**config.mk**
```make
export PLATFORM = asap7
export DESIGN_NAME = sd_command_send
export DESIGN_NICKNAME = d
export VERILOG_FILES = /design/src/rtl/sd_command_send_pkg.sv /design/src/rtl/sd_command_send_crc7.sv /design/src/rtl/sd_command_send.sv
export SDC_FILE = /design/constraint.sdc
export NUM_CORES = 1
export LEC_CHECK = 0
export ABC_CLOCK_PERIOD_IN_PS = 750
export CAP_MARGIN = 20
export CORE_MARGIN = 1
export CORE_UTILIZATION = 48
export CORNER = WC
export DETAILED_ROUTE_END_ITERATION = 12
export DONT_BUFFER_PORTS = 1
export PLACE_DENSITY = 0.74
export SYNTH_ARGS = -nofsm -noshare
export SYNTH_HDL_FRONTEND = slang
export SYNTH_HIERARCHICAL = 1
export SYNTH_MINIMUM_KEEP_SIZE = 0
export SYNTH_SLANG_ARGS = --single-unit
export TNS_END_PERCENT = 50
```
**constraint.sdc**
```tcl
# times in ps, capacitances in fF
create_clock -name clk400 -period 750 [get_ports clk400]
set_clock_uncertainty 5 [all_clocks]
set_input_delay 75 -clock clk400 [delete_from_list [all_inputs] [get_ports clk400]]
set_output_delay 75 -clock clk400 [all_outputs]
set_load 10 [all_outputs]
```
**src/rtl/sd_command_send_pkg.sv**
```systemverilog
// Shared definitions for the SD SPI-mode command sender.
package sd_command_send_pkg;

  typedef enum logic [2:0] {
    StIdle,
    StSend,
    StWait,
    StResp,
    StData,
    StDone
  } state_e;

  // Frame framing constants
  localparam logic [1:0] FRAME_START = 2'b01;
  localparam logic       FRAME_STOP  = 1'b1;

  // Command indices used by the host
  localparam logic [5:0] CMD0  = 6'd0;
  localparam logic [5:0] CMD8  = 6'd8;
  localparam logic [5:0] CMD17 = 6'd17;

  localparam logic [7:0] R1_IDLE = 8'h01;
  localparam logic [7:0] R1_NONE = 8'hFF;

  // First 40 frame bits: start bits, index, argument. CRC7 covers exactly these.
  function automatic logic [39:0] frame_head(input logic [5:0] idx, input logic [31:0] arg);
    return {FRAME_START, idx, arg};
  endfunction

endpackage

```
**src/rtl/sd_command_send_crc7.sv**
```systemverilog
// Serial CRC7 (x^7 + x^3 + 1, initial value 0), one message bit per enabled cycle.
module sd_crc7 (
  input  logic       clk400,
  input  logic       reset,
  input  logic       clear,
  input  logic       enable,
  input  logic       bit_in,
  output logic [6:0] crc
);

  logic [6:0] crc_q, crc_d;
  logic       fb;

  // Next-state: clear wins over a shift step.
  always_comb begin
    fb    = bit_in ^ crc_q[6];
    crc_d = crc_q;
    if (clear) begin
      crc_d = 7'd0;
    end else if (enable) begin
      crc_d = {crc_q[5:3], crc_q[2] ^ fb, crc_q[1:0], fb};
    end
  end

  // CRC register
  always_ff @(posedge clk400 or negedge reset) begin
    if (!reset) begin
      crc_q <= 7'd0;
    end else begin
      crc_q <= crc_d;
    end
  end

  assign crc = crc_q;

endmodule

```
**src/rtl/sd_command_send.sv**
```systemverilog
// SD SPI-mode command sender: shifts out one 48-bit command frame with CRC7,
// captures R1, and optionally hands off to the block receiver for a data phase.
module sd_command_send
  import sd_command_send_pkg::*;
#(
  parameter int unsigned NCR_MAX      = 64,
  parameter int unsigned DATA_TIMEOUT = 16'hFFFF
) (
  input  logic        clk400,
  input  logic        reset,
  input  logic        start,
  input  logic [5:0]  cmdIndex,
  input  logic [31:0] cmdArg,
  input  logic        dataPhase,
  input  logic        SDin,
  output logic        SDout,
  output logic        busy,
  output logic        done,
  output logic [7:0]  response,
  output logic        timeout,
  output logic        rxEnable,
  input  logic        rxDone
);

  state_e      state_q, state_d;
  logic [5:0]  bit_cnt_q, bit_cnt_d;
  logic [15:0] cnt_q, cnt_d;
  logic [2:0]  resp_cnt_q, resp_cnt_d;
  logic [7:0]  resp_q, resp_d;
  logic        timeout_q, timeout_d;
  logic        rx_en_q, rx_en_d;
  logic        sdout_q, sdout_d;
  logic [39:0] head_q, head_d;
  logic        data_phase_q, data_phase_d;

  logic        crc_clear, crc_en, crc_bit;
  logic [6:0]  crc;
  logic [5:0]  nxt_bit;
  logic [2:0]  crc_sel;
  logic [7:0]  resp_shift;
  logic [39:0] head_new;

  // CRC is held at zero while idle. Frame bit 0 is always 0, which leaves a zero
  // CRC unchanged, so only bits 1..39 need to be clocked in.
  assign crc_clear = (state_q == StIdle);

  sd_crc7 u_crc7 (
    .clk400 (clk400),
    .reset  (reset),
    .clear  (crc_clear),
    .enable (crc_en),
    .bit_in (crc_bit),
    .crc    (crc)
  );

  // Next-state and registered-output logic
  always_comb begin
    state_d      = state_q;
    bit_cnt_d    = bit_cnt_q;
    cnt_d        = cnt_q;
    resp_cnt_d   = resp_cnt_q;
    resp_d       = resp_q;
    timeout_d    = timeout_q;
    rx_en_d      = 1'b0;
    sdout_d      = sdout_q;
    head_d       = head_q;
    data_phase_d = data_phase_q;
    crc_en       = 1'b0;
    crc_bit      = 1'b0;
    nxt_bit      = bit_cnt_q + 6'd1;
    crc_sel      = 3'(6'd46 - nxt_bit);
    resp_shift   = {resp_q[6:0], SDin};
    head_new     = frame_head(cmdIndex, cmdArg);

    unique case (state_q)
      StIdle: begin
        sdout_d = 1'b1;
        if (start) begin
          // Bit 0 goes straight out; the rest of the head waits MSB-aligned.
          sdout_d      = head_new[39];
          head_d       = {head_new[38:0], 1'b0};
          data_phase_d = dataPhase;
          timeout_d    = 1'b0;
          resp_d       = R1_NONE;
          bit_cnt_d    = 6'd0;
          cnt_d        = 16'd0;
          resp_cnt_d   = 3'd0;
          state_d      = StSend;
        end
      end

      StSend: begin
        if (bit_cnt_q == 6'd47) begin
          sdout_d = 1'b1;
          cnt_d   = 16'd0;
          state_d = StWait;
        end else begin
          bit_cnt_d = nxt_bit;
          if (nxt_bit < 6'd40) begin
            sdout_d = head_q[39];
            crc_en  = 1'b1;
            crc_bit = head_q[39];
            head_d  = {head_q[38:0], 1'b0};
          end else if (nxt_bit < 6'd47) begin
            // By bit 40 the CRC register holds the full 40-bit remainder.
            sdout_d = crc[crc_sel];
          end else begin
            sdout_d = FRAME_STOP;
          end
        end
      end

      StWait: begin
        if (!SDin) begin
          resp_d     = resp_shift;
          resp_cnt_d = 3'd1;
          state_d    = StResp;
        end else if (cnt_q == 16'(NCR_MAX - 1)) begin
          timeout_d = 1'b1;
          state_d   = StDone;
        end else begin
          cnt_d = cnt_q + 16'd1;
        end
      end

      StResp: begin
        resp_d     = resp_shift;
        resp_cnt_d = resp_cnt_q + 3'd1;
        if (resp_cnt_q == 3'd7) begin
          if (data_phase_q && (resp_shift == 8'h00)) begin
            rx_en_d = 1'b1;
            cnt_d   = 16'd0;
            state_d = StData;
          end else begin
            state_d = StDone;
          end
        end
      end

      StData: begin
        sdout_d = 1'b1;
        if (rxDone) begin
          state_d = StDone;
        end else if (cnt_q == 16'(DATA_TIMEOUT - 1)) begin
          timeout_d = 1'b1;
          state_d   = StDone;
        end else begin
          cnt_d = cnt_q + 16'd1;
        end
      end

      StDone: begin
        state_d = StIdle;
      end

      default: begin
        state_d = StIdle;
      end
    endcase
  end

  // State and datapath registers
  always_ff @(posedge clk400 or negedge reset) begin
    if (!reset) begin
      state_q      <= StIdle;
      bit_cnt_q    <= 6'd0;
      cnt_q        <= 16'd0;
      resp_cnt_q   <= 3'd0;
      resp_q       <= R1_NONE;
      timeout_q    <= 1'b0;
      rx_en_q      <= 1'b0;
      sdout_q      <= 1'b1;
      head_q       <= 40'd0;
      data_phase_q <= 1'b0;
    end else begin
      state_q      <= state_d;
      bit_cnt_q    <= bit_cnt_d;
      cnt_q        <= cnt_d;
      resp_cnt_q   <= resp_cnt_d;
      resp_q       <= resp_d;
      timeout_q    <= timeout_d;
      rx_en_q      <= rx_en_d;
      sdout_q      <= sdout_d;
      head_q       <= head_d;
      data_phase_q <= data_phase_d;
    end
  end

  assign SDout    = sdout_q;
  assign busy     = (state_q != StIdle);
  assign done     = (state_q == StDone);
  assign response = resp_q;
  assign timeout  = timeout_q;
  assign rxEnable = rx_en_q;

endmodule

```
# Word level (Yosys, flattened, before mapping)
# Cells that the tools add are included.
# word_totals
reg_bits,87
latch_bits,0
mem_bits_rw,0
romBits,0
input_bits,44
output_inout_bits,13
elab_cells,116
n_memories,0
# classes
add_sub_neg,4
n_mul,0
n_div,0
magnitude_cmp,3
eq_ne,24
shifts,0
muxes,55
bitwise_logic,2
n_reduce_logical,17
# ops
op,count
16-bit 2-to-1 mux,8
40-bit 2-to-1 mux,3
16-bit case mux with 5 select lines,1
40-bit case mux with 2 select lines,1
3-bit 2-to-1 mux,9
2-bit inequality test (second input constant),13
8-bit case mux with 3 select lines,1
1-bit 2-to-1 mux,20
16-bit by 1-bit adder with 16-bit output (second input constant),1
16-bit == test (second input constant),1
16-bit by 6-bit == test with 1-bit output (second input constant),1
8-bit 2-to-1 mux,2
3-bit case mux with 5 select lines,1
7-bit 2-to-1 mux,2
6-bit < comparator (second input constant),2
6-bit 2-to-1 mux,2
6-bit case mux with 2 select lines,1
3-bit nonzero test,4
3-bit == test (second input constant),3
3-bit case mux with 3 select lines,1
9-bit AND reduction,1
8-bit logical NOT,1
6-bit by 1-bit adder with 6-bit output (second input constant),1
3-bit by 2-bit == test with 1-bit output (second input constant),2
18 further kinds,23

# Longest topological paths before layout
# Gate-level depths: netlist (run 1).
# depth
depth_word,9
ltp_mapped,11
ltp_nobuf,8

# Hierarchy
# The synthesis (run 1) kept the hierarchy.
# by_module_without_submodules
mod,instances,cells_each,area_each_um2,seq_area_each_um2
sd_command_send,1,459,65.902,29.947
sd_crc7,1,43,6.036,2.654

# Worst setup path after synthesis (run 1)
# Ideal clock, no wire load.
# synth_timing
path_type,register -> register
start,register state_q[2]
end,register head_q[20]
setup_time_ps,37.8
t_arrival_ps,547.2
required_time_ps,707.2
path_slack_ps,160.0
path_stages_with_launch,10
path_buffers,2
synth_period_minus_slack_ps,590.0
path_cell_list,DFFASRHQNx1 > AND2x2 > NAND2x1 > INVx1 > NAND2x1 > NAND2x1 > BUFx2 > BUFx2 > OA211x2 > AOI21x1
# synth_via
elab_chain_len,3
elab_cells_between_ends,8
classes_between,eq/ne (4); mux (1); reduce/logical (3)
# synth_rtl
item,line_no,rtl
from (decl),sd_command_send.sv:25,"state_e state_q, state_d;"
from (signal assigned),sd_command_send.sv:165,state_q <= StIdle;
from (signal assigned),sd_command_send.sv:176,state_q <= state_d;
3-bit logical NOT *,-,
via crc_clear,sd_command_send.sv:36,"logic crc_clear, crc_en, crc_bit;"
2-bit inequality test (no source line) or 2-bit nonzero test (tied branches),-,
4-bit AND reduction (no source line),-,
to (signal assigned),sd_command_send.sv:173,head_q <= 40'd0;
to (signal assigned),sd_command_send.sv:184,head_q <= head_d;
to (decl),sd_command_send.sv:33,"logic [39:0] head_q, head_d;"
# Mark *: on every way through the listed nets, which the timed path passes. The rest lies on a longest branch.
# A chain may end at the register's enable or synchronous reset.

# Worst setup path in the final report (run 1)
# layout_timing
start,register bit_cnt_q[1]
end,register cnt_q[7]
# layout_via
elab_chain_len,3
# layout_rtl
item,line_no,rtl
from (decl),sd_command_send.sv:26,"logic [5:0] bit_cnt_q, bit_cnt_d;"
from (signal assigned),sd_command_send.sv:177,bit_cnt_q <= bit_cnt_d;
6-bit == test,sd_command_send.sv:93,if (bit_cnt_q == 6'd47) begin
2-bit inequality test (no source line),-,
9-bit AND reduction (no source line),-,
to (signal assigned),sd_command_send.sv:178,cnt_q <= cnt_d;
to (decl),sd_command_send.sv:27,"logic [15:0] cnt_q, cnt_d;"
# No other way between the ends.

==> results.py, run 1 <==
metrics = {
    "setup_path": {
        "cp_num_cells": 7,
        "arrival_ps": 691,
        "startpoint_type": "register",
        "critPathMaxFanout": 11,
        "crit_path_cell_trace": "OR4x1 > OR3x1 > AND2x4 > AO21x2 > OR3x1 > NOR2x1 > AO221x1",
        "r2r-end": "cnt_q[7]",
        "max_stage_delay_ps": 148,
        "crit_type": "register to register",
        "path_buf_inv": 0,
        "crit_top_cell": "OR3x1",
        "critPathTopFamily": "simple AND/OR/NAND/NOR gates",
        "setup.worst_path.end_class": "register",
        "reg2regPathDepth": 7,
        "regToRegStartpoint": "bit_cnt_q[1]",
        "ff2ff_setup_slack_ps": 122,
        "crit_required_ps": 812,
        "startpoint": "bit_cnt_q[1]",
        "crit_slowest_cell": "DFFASRHQNx1",
    },
    "final_layout": {
        "drive_above_1_share": 0.236,
        "diodes": 0,
        "multi_input_area_um2": 32.9,
        "fin_util": 0.529,
        "final_net_count": 631,
        "fill_cells": 737,
        "regArea_um2": 32.6,
        "area_delta_synth_final_pct": 9.10,
    },
    "clocking": {
        "clock-sinks": 86,
        "cts-root-buf": "BUFx4",
        "clk_pin_slew_ps": 38,
        "cts-htree-levels": 3,
        "clk_latency_ps": 96,
        "cts_made_buffers": 9,
        "cts_tree": "done",
        "cts_setup_buffers": 0,
        "clock_path_buffers": 2,
    },
    "placed_design": {
        "dp_hpwl_um": 923,
        "dp_slack_ps": 127,
        "port_buffers": 0,
        "gp_congestion": 0.557,
    },
    "timing": {
        "rsz0062_at_grt": "no",
        "fmax_mhz": 1590,
        "finalMaxSlewViolations": 0,
        "setup_viol": 0,
        "setup_ws_ps": 122,
        "final.setup.tns_ps": 0,
        "maxSlewHeadroom": 0.271,
        "min_period_over_period": 0.838,
        "hold_viol": 0,
        "period_needed_ps": 628,
        "tightest_slew_ps": 233,
    },
    "hold_path": {
        "holdPathStages": 3,
        "min_from": "cmdArg[14]",
        "hp-class": "input port to register",
        "holdPathEnd": "head_q[15]",
    },
    "pwr": {
        "p_leak_nw": 677,
        "vdd_drop_max_mv": 2.35,
        "power_density_nw_per_um2": 7300,
        "p_total_mw": 0.573,
    },
    "synth": {
        "avgSynthCellArea_um2": 0.143,
        "async_flop_share": 1.00,
        "syn-cell-area_um2": 71.9,
        "yosysUniqueCellTypes": 39,
        "synthCells": 502,
        "synth_top_flop_cell": "DFFASRHQNx1",
        "ys_ff_latch": 86,
        "ys_warn_count": 33,
        "ys_seq_area_frac": 0.453,
    },
    "job": {
        "cap_violations": 0,
    },
    "drt": {
        "drtPass1Iterations": 4,
        "vias": 4955,
        "drt-vias-per-instance": 7.27,
        "antenna_left": 0,
        "drt-total-wl_um": 1330,
        "wl_per_cell_um": 1.95,
        "initialDrtViolationCount": 194,
        "remaining_drc_errors": 0,
    },
    "grt": {
        "grt_pass1_vias": 4385,
        "grt_usage": 0.0802,
        "grt_max_degree": 87,
        "grt_pass1_wl_um": 2100,
        "grt-ovfl-total": 0,
    },
    "floorplan": {
        "initial_core_util": 0.485,
        "die-area_um2": 203,
        "num_rows": 45,
        "die_h_um": 14.2,
        "io_pins": 57,
        "die_w_um": 14.2,
        "core-area_um2": 148,
    },
    "status": {
        "status": "complete, no violations",
    },
}
-- worst reg2reg max path, stage by stage, from the launching register on --
cell and delay [ps]:
DFFASRHQNx1 148, OR4x1 94, OR3x1 66, AND2x4 39
AO21x2 46, OR3x1 65, NOR2x1 75, AO221x1 64
-- area by class of cell --
| type | instances | area share |
|---|---|---|
| multi-input cells | 317 | 0.419 |
| flip-flops and latches | 86 | 0.415 |
| tie cells | 86 | 0.0479 |
| well taps | 90 | 0.0334 |
| inverters | 58 | 0.0323 |
| repair buffers | 29 | 0.0290 |
| clock buffers | 12 | 0.0188 |
| clock inverters | 4 | 0.00427 |
-- state kept, by name, summed over array words and instances, names as in the netlist --
name,flops
SDout,1
bit_cnt_q,6
state_q,3
response,8
timeout,1
u_crc7/crc,7
rxEnable,1
data_phase_q,1
cnt_q,16
head_q,39
resp_cnt_q,3
-- report_power, final --
| group | switching [mW] | internal (mW) | total, mW |
|---|---|---|---|
| clock | 0.0364 | 0.0303 | 0.0668 |
| sequential | 0.0397 | 0.162 | 0.202 |
| combinational | 0.175 | 0.128 | 0.304 |
-- logic make-up (layout without fill, tap and decap cells) --
kind of cell	Yosys count	in the layout	share of synthesized area
AO/OA/AOI/OAI	165	165	0.261
buffers and inverters	97	103	0.0886
other	2	86	0.00122
AND/OR/NAND/NOR	150	150	0.191
flip-flops	86	86	0.453
XOR/XNOR	2	2	0.00486
-- synth_stat cells, types with 3 or more instances --
master,n,share of area
OA211x2,49,0.079
AO21x1,30,0.036
NOR2x1,19,0.023
AO221x1,4,0.0081
OR5x1,3,0.0049
OA21x2,10,0.014
NAND2x1,59,0.072
AND4x1,4,0.0057
AND2x2,16,0.019
OR3x1,8,0.0097
OAI21x1,6,0.0097
BUFx2,27,0.027
OR4x1,7,0.0099
OR2x2,4,0.0049
INVx1,58,0.035
BUFx6f,7,0.014
DFFASRHQNx1,86,0.45
AOI21x1,49,0.079
AND3x1,21,0.026
AO22x2,7,0.014
-- placed cells by master (no fill, tap or decap), types with 2 or more instances in the layout --
master and n:
OAI21x1 6, NOR2x1 19, DFFASRHQNx1 86, OR5x2 2, AND3x1 21, OA211x2 49
OR3x1 8, AO21x1 30, TIEHIx1 86, AND4x1 4, AO32x1 2, AOI21x1 49
BUFx8 3, BUFx2 26, OR2x2 4, AO221x2 2, AO221x1 4, INVx1 58
AO22x2 7, OR5x1 3, BUFx4 9, OR4x2 2, AND2x2 16, AOI22x1 2
INVx4 3, AND5x1 2, NAND2x1 59, OA21x2 10, OR4x1 7, AO22x1 2
-- metrics by stage --
stage,hold slack [ps],instance area [um^2],instances
after floorplan,27.2,75.6,586
after global placement,41.8,74.8,642
after detailed placement,43.0,74.8,642
after CTS,2.05,77.2,665
after global routing,0.136,78.5,682
final,4.65,78.5,682
-- layer usage --
metal / wire, um / global-route usage
M2: 474 / 0.190
M3: 666 / 0.155
M4: 146 / 0.0244
M5: 40 / 0.0248
M6: 0 / 0
M7: 0 / 0
-- timing repair --
item	4_1_cts	5_1_grt
endpoints found under the setup margin	0	0
hold endpoints to repair	91	17
hold buffers	7	17
-- worst max-delay path by stage --
stage,end
after floorplan,head_q[20]
after global placement,cnt_q[7]
after detailed placement,cnt_q[7]
after CTS,cnt_q[7]
after global routing,cnt_q[7]
final,cnt_q[7]
Power figures use the tool's default switching activity.
==> run 2, diff against run 1 <==
ABC_CLOCK_PERIOD_IN_PS = 642   (was 750)
clock period = 642 ps   (was 750 ps; I/O delays follow)
==> run 2 against run 1 <==
- the run now ends with negative hold slack unresolved
- via count grew 0.83%
- worst setup slack worse by 87 ps
- critical path depth stayed put
- cell count up 4.0%
- first-iteration DRC count is 5.7% lower
- combinational power increased by 22%
- global-route usage is essentially flat
- routed wire length shrank 2.9%
- non-clock buffer count up 28
- utilization is 1.2 points higher
- critical path type unchanged
- largest cell class unchanged
==> results.py, run 2 (synthesis gave the netlist of run 1 again) <==
metrics = {
    "clocking": {
        "clock-sinks": 86,
        "clk_latency_ps": 95,
        "cts-htree-levels": 3,
        "clock_path_buffers": 2,
        "cts_setup_buffers": 0,
        "cts_tree": "done",
        "clk_pin_slew_ps": 37,
        "hold_buffers": 44,
        "cts_made_buffers": 9,
        "cts-root-buf": "BUFx4",
    },
    "status": {
        "status": "finished with violations",
        "failed_checks": "negative hold slack",
    },
    "placed_design": {
        "port_buffers": 0,
        "gp_congestion": 0.559,
        "dp_hpwl_um": 915,
        "dp_slack_ps": 43.1,
    },
    "pwr": {
        "combPwrFrac": 0.554,
        "p_int_mw": 0.374,
        "power.switching_mw": 0.293,
        "power_density_nw_per_um2": 8320,
        "clkPwrFrac": 0.103,
        "p_leak_nw": 699,
        "vdd_drop_max_mv": 2.54,
        "p_sw_frac": 0.439,
        "p_seq_frac": 0.343,
    },
    "setup_path": {
        "crit_path_cell_trace": "NOR2x1 > AO21x1 > AO22x1 > AO221x2 > OR3x1 > NOR2x1 > AO221x1",
        "crit_required_ps": 705,
        "startpoint_type": "register",
        "arrival_ps": 670,
        "crit_top_cell": "NOR2x1",
        "crit_type": "register to register",
        "max_stage_delay_ps": 148,
        "crit_slowest_cell": "DFFASRHQNx1",
        "setup.worst_path.end_class": "register",
        "critPathMaxFanout": 11,
    },
    "floorplan": {
        "num_rows": 45,
        "die-area_um2": 203,
        "initial_core_util": 0.485,
        "io_pins": 57,
        "die_w_um": 14.2,
        "die_h_um": 14.2,
        "core-area_um2": 148,
    },
    "grt": {
        "grt_pass1_vias": 4550,
        "grt_max_degree": 87,
        "grt-ovfl-total": 0,
        "grt_pass1_wl_um": 2100,
        "grt_usage": 0.0798,
    },
    "final_layout": {
        "largest_register_ffs": 39,
        "drive_above_1_share": 0.270,
        "final_cell_mix": "86 x DFFASRHQNx1, 86 x TIEHIx1, 59 x NAND2x1, 58 x INVx1, 56 x BUFx2",
        "diodes": 0,
        "top_register": "head_q",
        "area_delta_synth_final_pct": 11.6,
        "final_net_count": 659,
    },
    "timing": {
        "tightest_slew_ps": 231,
        "min_period_over_period": 0.946,
        "maxSlewHeadroom": 0.277,
        "final.setup.tns_ps": 0,
        "setup_ws_ps": 34.5,
        "rsz0062_at_grt": "no",
        "hold_viol": 1,
        "hold_ws_ps": -1.67,
        "fmax_mhz": 1650,
        "period_needed_ps": 607,
        "setup_viol": 0,
        "finalMaxSlewViolations": 0,
    },
    "drt": {
        "remaining_drc_errors": 0,
        "drt-vias-per-instance": 7.05,
        "vias": 4996,
        "antenna_left": 0,
        "drt-total-wl_um": 1290,
        "drtPass1Iterations": 3,
        "wl_per_cell_um": 1.82,
        "initialDrtViolationCount": 183,
    },
    "job": {
        "cap_violations": 0,
    },
    "hold_path": {
        "hp-class": "input port to asynchronous set/reset pin",
    },
}
[run 2: cell types whose count changed in the layout (fill, tap and decap cells not counted)]
| cell | previous run | this run |
|---|---|---|
| BUFx2 | 26 | 56 |
| BUFx10 | 1 | 0 |
| BUFx3 | 1 | 0 |
| BUFx6f | 0 | 1 |
| BUFx8 | 3 | 2 |
| INVx4 | 3 | 2 |
[run 2: final timing paths]
| kind | start | end | slack, ps | cells after the start |
|---|---|---|---|---|
| setup / recovery | state_q[1] | cnt_q[7] | 35 | 7 |
| hold / removal | reset | head_q[33] | -2 | 2 |
| setup reg to reg | state_q[1] | cnt_q[7] | 35 | 7 |
| hold reg to reg | head_q[27] | head_q[27] | 76 | 1 |
| max in group asynchronous | reset | response[6] | 509 | 2 |
| min in group clk400 | SDin | response[0] | 5 | 3 |
[run 2: routing by layer]
metal / vias up / wire length, um / GRT usage
M6: 0 / 0 / 0
M3: 294 / 652 / 0.158
M1: 1869 / - / -
M5: 0 / 33 / 0.0212
M4: 40 / 144 / 0.0290
M2: 2793 / 460 / 0.183
M7: - / 0 / 0
[run 2: stage by stage]
step / cells / power (mW) / utilization / cell area, um^2
final: 709 / 0.668 / 0.541 / 80.3
after global routing: 709 / 0.696 / 0.541 / 80.3
after CTS: 709 / 0.669 / 0.541 / 80.3
after detailed placement: 650 / 0.595 / 0.509 / 75.5
after global placement: 650 / 0.587 / 0.509 / 75.5
after floorplan: 586 / 0.596 / - / 75.6
[run 2: cell type report]
class,instances,area [um^2]
Timing Repair Buffer,57,4.37
Sequential cell,86,32.6
Inverter,58,2.54
Tap cell,90,2.62
Clock inverter,3,0.248
Clock buffer,12,1.24
Tie cell,86,3.76
Fill cell,780,68.0
Multi-Input combinational cell,317,32.9
[run 2: critical path: cells and delay by family (launching register included)]
kind            cells  cell delay, ps
simple gates        3             214
compound gates      4             209
flops               1             148
[run 2: power groups by stage]
stage	Sequential, mW	Combinational (mW)	Clock, mW
after CTS	0.229	0.371	0.0699
after floorplan	0.226	0.370	0
final	0.229	0.370	0.0686
after global routing	0.232	0.390	0.0739
after global placement	0.231	0.356	0
after detailed placement	0.232	0.362	0
==> run 3, diff against run 2 <==
CTS_CLUSTER_DIAMETER = 5   (was not set)
SYNTH_HIERARCHICAL = not set   (was 1)
SYNTH_MINIMUM_KEEP_SIZE = not set   (was 0)
==> run 3 against run 2 <==
- synthesized cell count is 5.6% lower
- non-clock buffer count is 6 higher
- fmax is 5.2% higher
- die area is 2.7% lower
- largest power group unchanged
- clock power is 5.1% higher
- first-iteration DRC count is 0.55% lower
- highest routed layer unchanged
- count of clock-buffer cells in the layout stayed put
- largest cell class is now sequential cells
- utilization is 1.6 points higher
- critical endpoint is now head_q[10]
- area after synthesis is 3.1% lower
- the run now ends clean
- cell count is 3.2% lower
- critical path depth stayed put
==> results.py, run 3 <==
metrics = {
    "setup_path": {
        "crit_type": "register to register",
        "critPathTopFamily": "compound AO/OA/AOI/OAI gates",
        "startpoint_type": "register",
        "path_buf_inv": 1,
        "crit_required_ps": 699,
        "crit_path_cell_trace": "OR4x1 > OR3x1 > AOI21x1 > AOI21x1 > BUFx2 > OA211x2 > AOI21x1",
        "ff2ff_setup_slack_ps": 64,
        "reg2regPathDepth": 7,
        "critPathMaxFanout": 37,
        "endpoint": "head_q[10]",
        "r2r-end": "head_q[10]",
        "arrival_ps": 635,
        "startpoint": "bit_cnt_q[3]",
        "crit_slowest_cell": "DFFASRHQNx1",
        "max_stage_delay_ps": 115,
        "crit_top_cell": "AOI21x1",
        "regToRegStartpoint": "bit_cnt_q[3]",
        "cp_num_cells": 7,
        "setup.worst_path.end_class": "register",
    },
    "synth": {
        "synthAdderAreaFrac": 0.00188,
        "avgSynthCellArea_um2": 0.147,
        "ys_ff_latch": 86,
        "yosysMostFrequentCell": "DFFASRHQNx1",
        "yosys-top-cells-area": "DFFASRHQNx1 47%, AOI21x1 9.5%, OA211x2 7.5%, NAND2x1 5.0%, AO21x1 3.8%",
        "synth_comb_area_leader": "compound AO/OA/AOI/OAI gates",
        "ys_warn_count": 1,
        "synth_top_flop_cell": "DFFASRHQNx1",
        "synthCells": 474,
        "yosys.area_share.simple": 0.179,
        "async_flop_share": 1.00,
        "synth_compound_area_frac": 0.276,
        "synth.top_cell.area_share": 0.468,
        "yosysUniqueCellTypes": 31,
        "synth_commonest_cells": "86 x DFFASRHQNx1, 57 x AOI21x1, 45 x OA211x2, 40 x NAND2x1, 35 x BUFx2",
        "ys_seq_area_frac": 0.468,
        "synthXorXnorAreaFrac": 0.00690,
        "syn-cell-area_um2": 69.7,
        "synth_top_area_cell": "DFFASRHQNx1",
    },
    "final_layout": {
        "largest_register_ffs": 39,
        "stdcell_area_um2": 79.3,
        "diodes": 0,
        "fill_cells": 742,
        "final_net_count": 637,
        "final_cell_mix": "86 x DFFASRHQNx1, 86 x TIEHIx1, 59 x BUFx2, 57 x AOI21x1, 45 x OA211x2",
        "regArea_um2": 32.6,
        "area_delta_synth_final_pct": 13.8,
        "drive_above_1_share": 0.264,
        "multi_input_area_um2": 32.4,
        "top_register": "head_q",
    },
    "floorplan": {
        "die-area_um2": 197,
        "core-area_um2": 142,
        "die_w_um": 14.1,
        "initial_core_util": 0.489,
        "io_pins": 57,
        "die_h_um": 14.1,
        "num_rows": 44,
    },
    "status": {
        "status": "complete, no violations",
    },
    "clocking": {
        "clk_pin_slew_ps": 38,
        "clock_path_buffers": 2,
        "cts_tree": "done",
        "cts-htree-levels": 3,
        "cts-root-buf": "BUFx4",
        "hold_buffers": 47,
        "clock-sinks": 86,
        "clk_latency_ps": 95,
        "cts_setup_buffers": 0,
        "cts_made_buffers": 9,
    },
    "placed_design": {
        "port_buffers": 0,
        "dp_slack_ps": 75.5,
        "gp_congestion": 0.584,
        "dp_hpwl_um": 865,
        "place_area_um2": 74.0,
    },
    "timing": {
        "maxSlewHeadroom": 0.391,
        "rsz0062_at_grt": "no",
        "fmax_mhz": 1730,
        "final.setup.tns_ps": 0,
        "hold_viol": 0,
        "setup_viol": 0,
        "min_period_over_period": 0.900,
        "tightest_slew_ps": 195,
        "finalMaxSlewViolations": 0,
        "period_needed_ps": 578,
        "setup_ws_ps": 64.4,
    },
    "pwr": {
        "combPwrFrac": 0.546,
        "vdd_drop_max_mv": 2.39,
        "p_sw_frac": 0.437,
        "clkPwrFrac": 0.111,
        "p_leak_nw": 705,
        "p_seq_frac": 0.343,
        "p_int_mw": 0.365,
        "power.switching_mw": 0.284,
        "power_density_nw_per_um2": 8190,
    },
    "hold_path": {
        "hp-class": "input port to asynchronous set/reset pin",
    },
    "grt": {
        "grt_usage": 0.0817,
        "grt_max_degree": 87,
        "grt_pass1_wl_um": 2130,
        "grt-ovfl-total": 0,
        "grt_pass1_vias": 4597,
    },
    "drt": {
        "vias": 4826,
        "antenna_left": 0,
        "drt-vias-per-instance": 7.03,
        "drtPass1Iterations": 4,
        "remaining_drc_errors": 0,
        "drt-total-wl_um": 1250,
        "initialDrtViolationCount": 182,
        "wl_per_cell_um": 1.82,
    },
    "job": {
        "cap_violations": 0,
    },
}
==> run 3: kinds of logic after synthesis <==
| family | Yosys count |
|---|---|
| AO/OA/AOI/OAI | 172 |
| XOR/XNOR | 3 |
| adder cells (fa/ha/maj) | 1 |
| buffers and inverters | 74 |
| flip-flops | 86 |
| other | 1 |
| AND/OR/NAND/NOR | 137 |
==> run 3: final cells by class <==
class                           count  area share
Clock inverter                      4     0.00459
Multi-Input combinational cell    313       0.408
Inverter                           34      0.0187
Timing Repair Buffer               63      0.0616
Clock buffer                       12      0.0160
Tie cell                           86      0.0474
Tap cell                           88      0.0323
Sequential cell                    86       0.411
==> run 3: stage by stage <==
step / instances / util / power (mW) / hold slack [ps]
3_5_place_dp: 621 / 0.520 / 0.571 / 32.1
3_3_place_gp: 621 / 0.520 / 0.564 / 30.6
2_1_floorplan: 559 / - / 0.547 / 16.4
6_report: 686 / 0.557 / 0.650 / 1.84
4_1_cts: 684 / 0.556 / 0.651 / 0.832
5_1_grt: 686 / 0.557 / 0.677 / 0.817
==> run 3: worst reg2reg max path, delay by kind of cell (launching register included) <==
| family | cells | stage delay, ps |
|---|---|---|
| compound gates | 4 | 198 |
| buf+inv | 1 | 76 |
| flops | 1 | 115 |
| simple gates | 2 | 153 |
==> run 3: metal layers <==
| layer | wire, um | vias to the layer above | global-route usage |
|---|---|---|---|
| M1 | - | 1828 | - |
| M2 | 449 | 2693 | 0.181 |
| M3 | 647 | 262 | 0.166 |
| M4 | 113 | 43 | 0.0259 |
| M5 | 39 | 0 | 0.0277 |
| M6 | 0 | 0 | 0 |
| M7 | 0 | - | 0 |
==> run 3: worst min-delay path by stage <==
| stage | startpoint | to | slack, ps |
|---|---|---|---|
| after CTS | rxDone | state_q[2] | 0.8 |
| after global placement | reset | response[6] | 31 |
| after global routing | start | state_q[0] | 0.8 |
| after detailed placement | reset | SDout | 32 |
| after floorplan | reset | SDout | 16 |
| final | reset | head_q[22] | 2 |
==> run 3: power groups by stage <==
stage | combinational, mW | clock [mW] | sequential [mW]
2_1_floorplan | 0.326 | 0 | 0.221
3_3_place_gp | 0.339 | 0 | 0.225
3_5_place_dp | 0.346 | 0 | 0.226
4_1_cts | 0.354 | 0.0738 | 0.223
5_1_grt | 0.373 | 0.0772 | 0.226
6_report | 0.355 | 0.0721 | 0.223
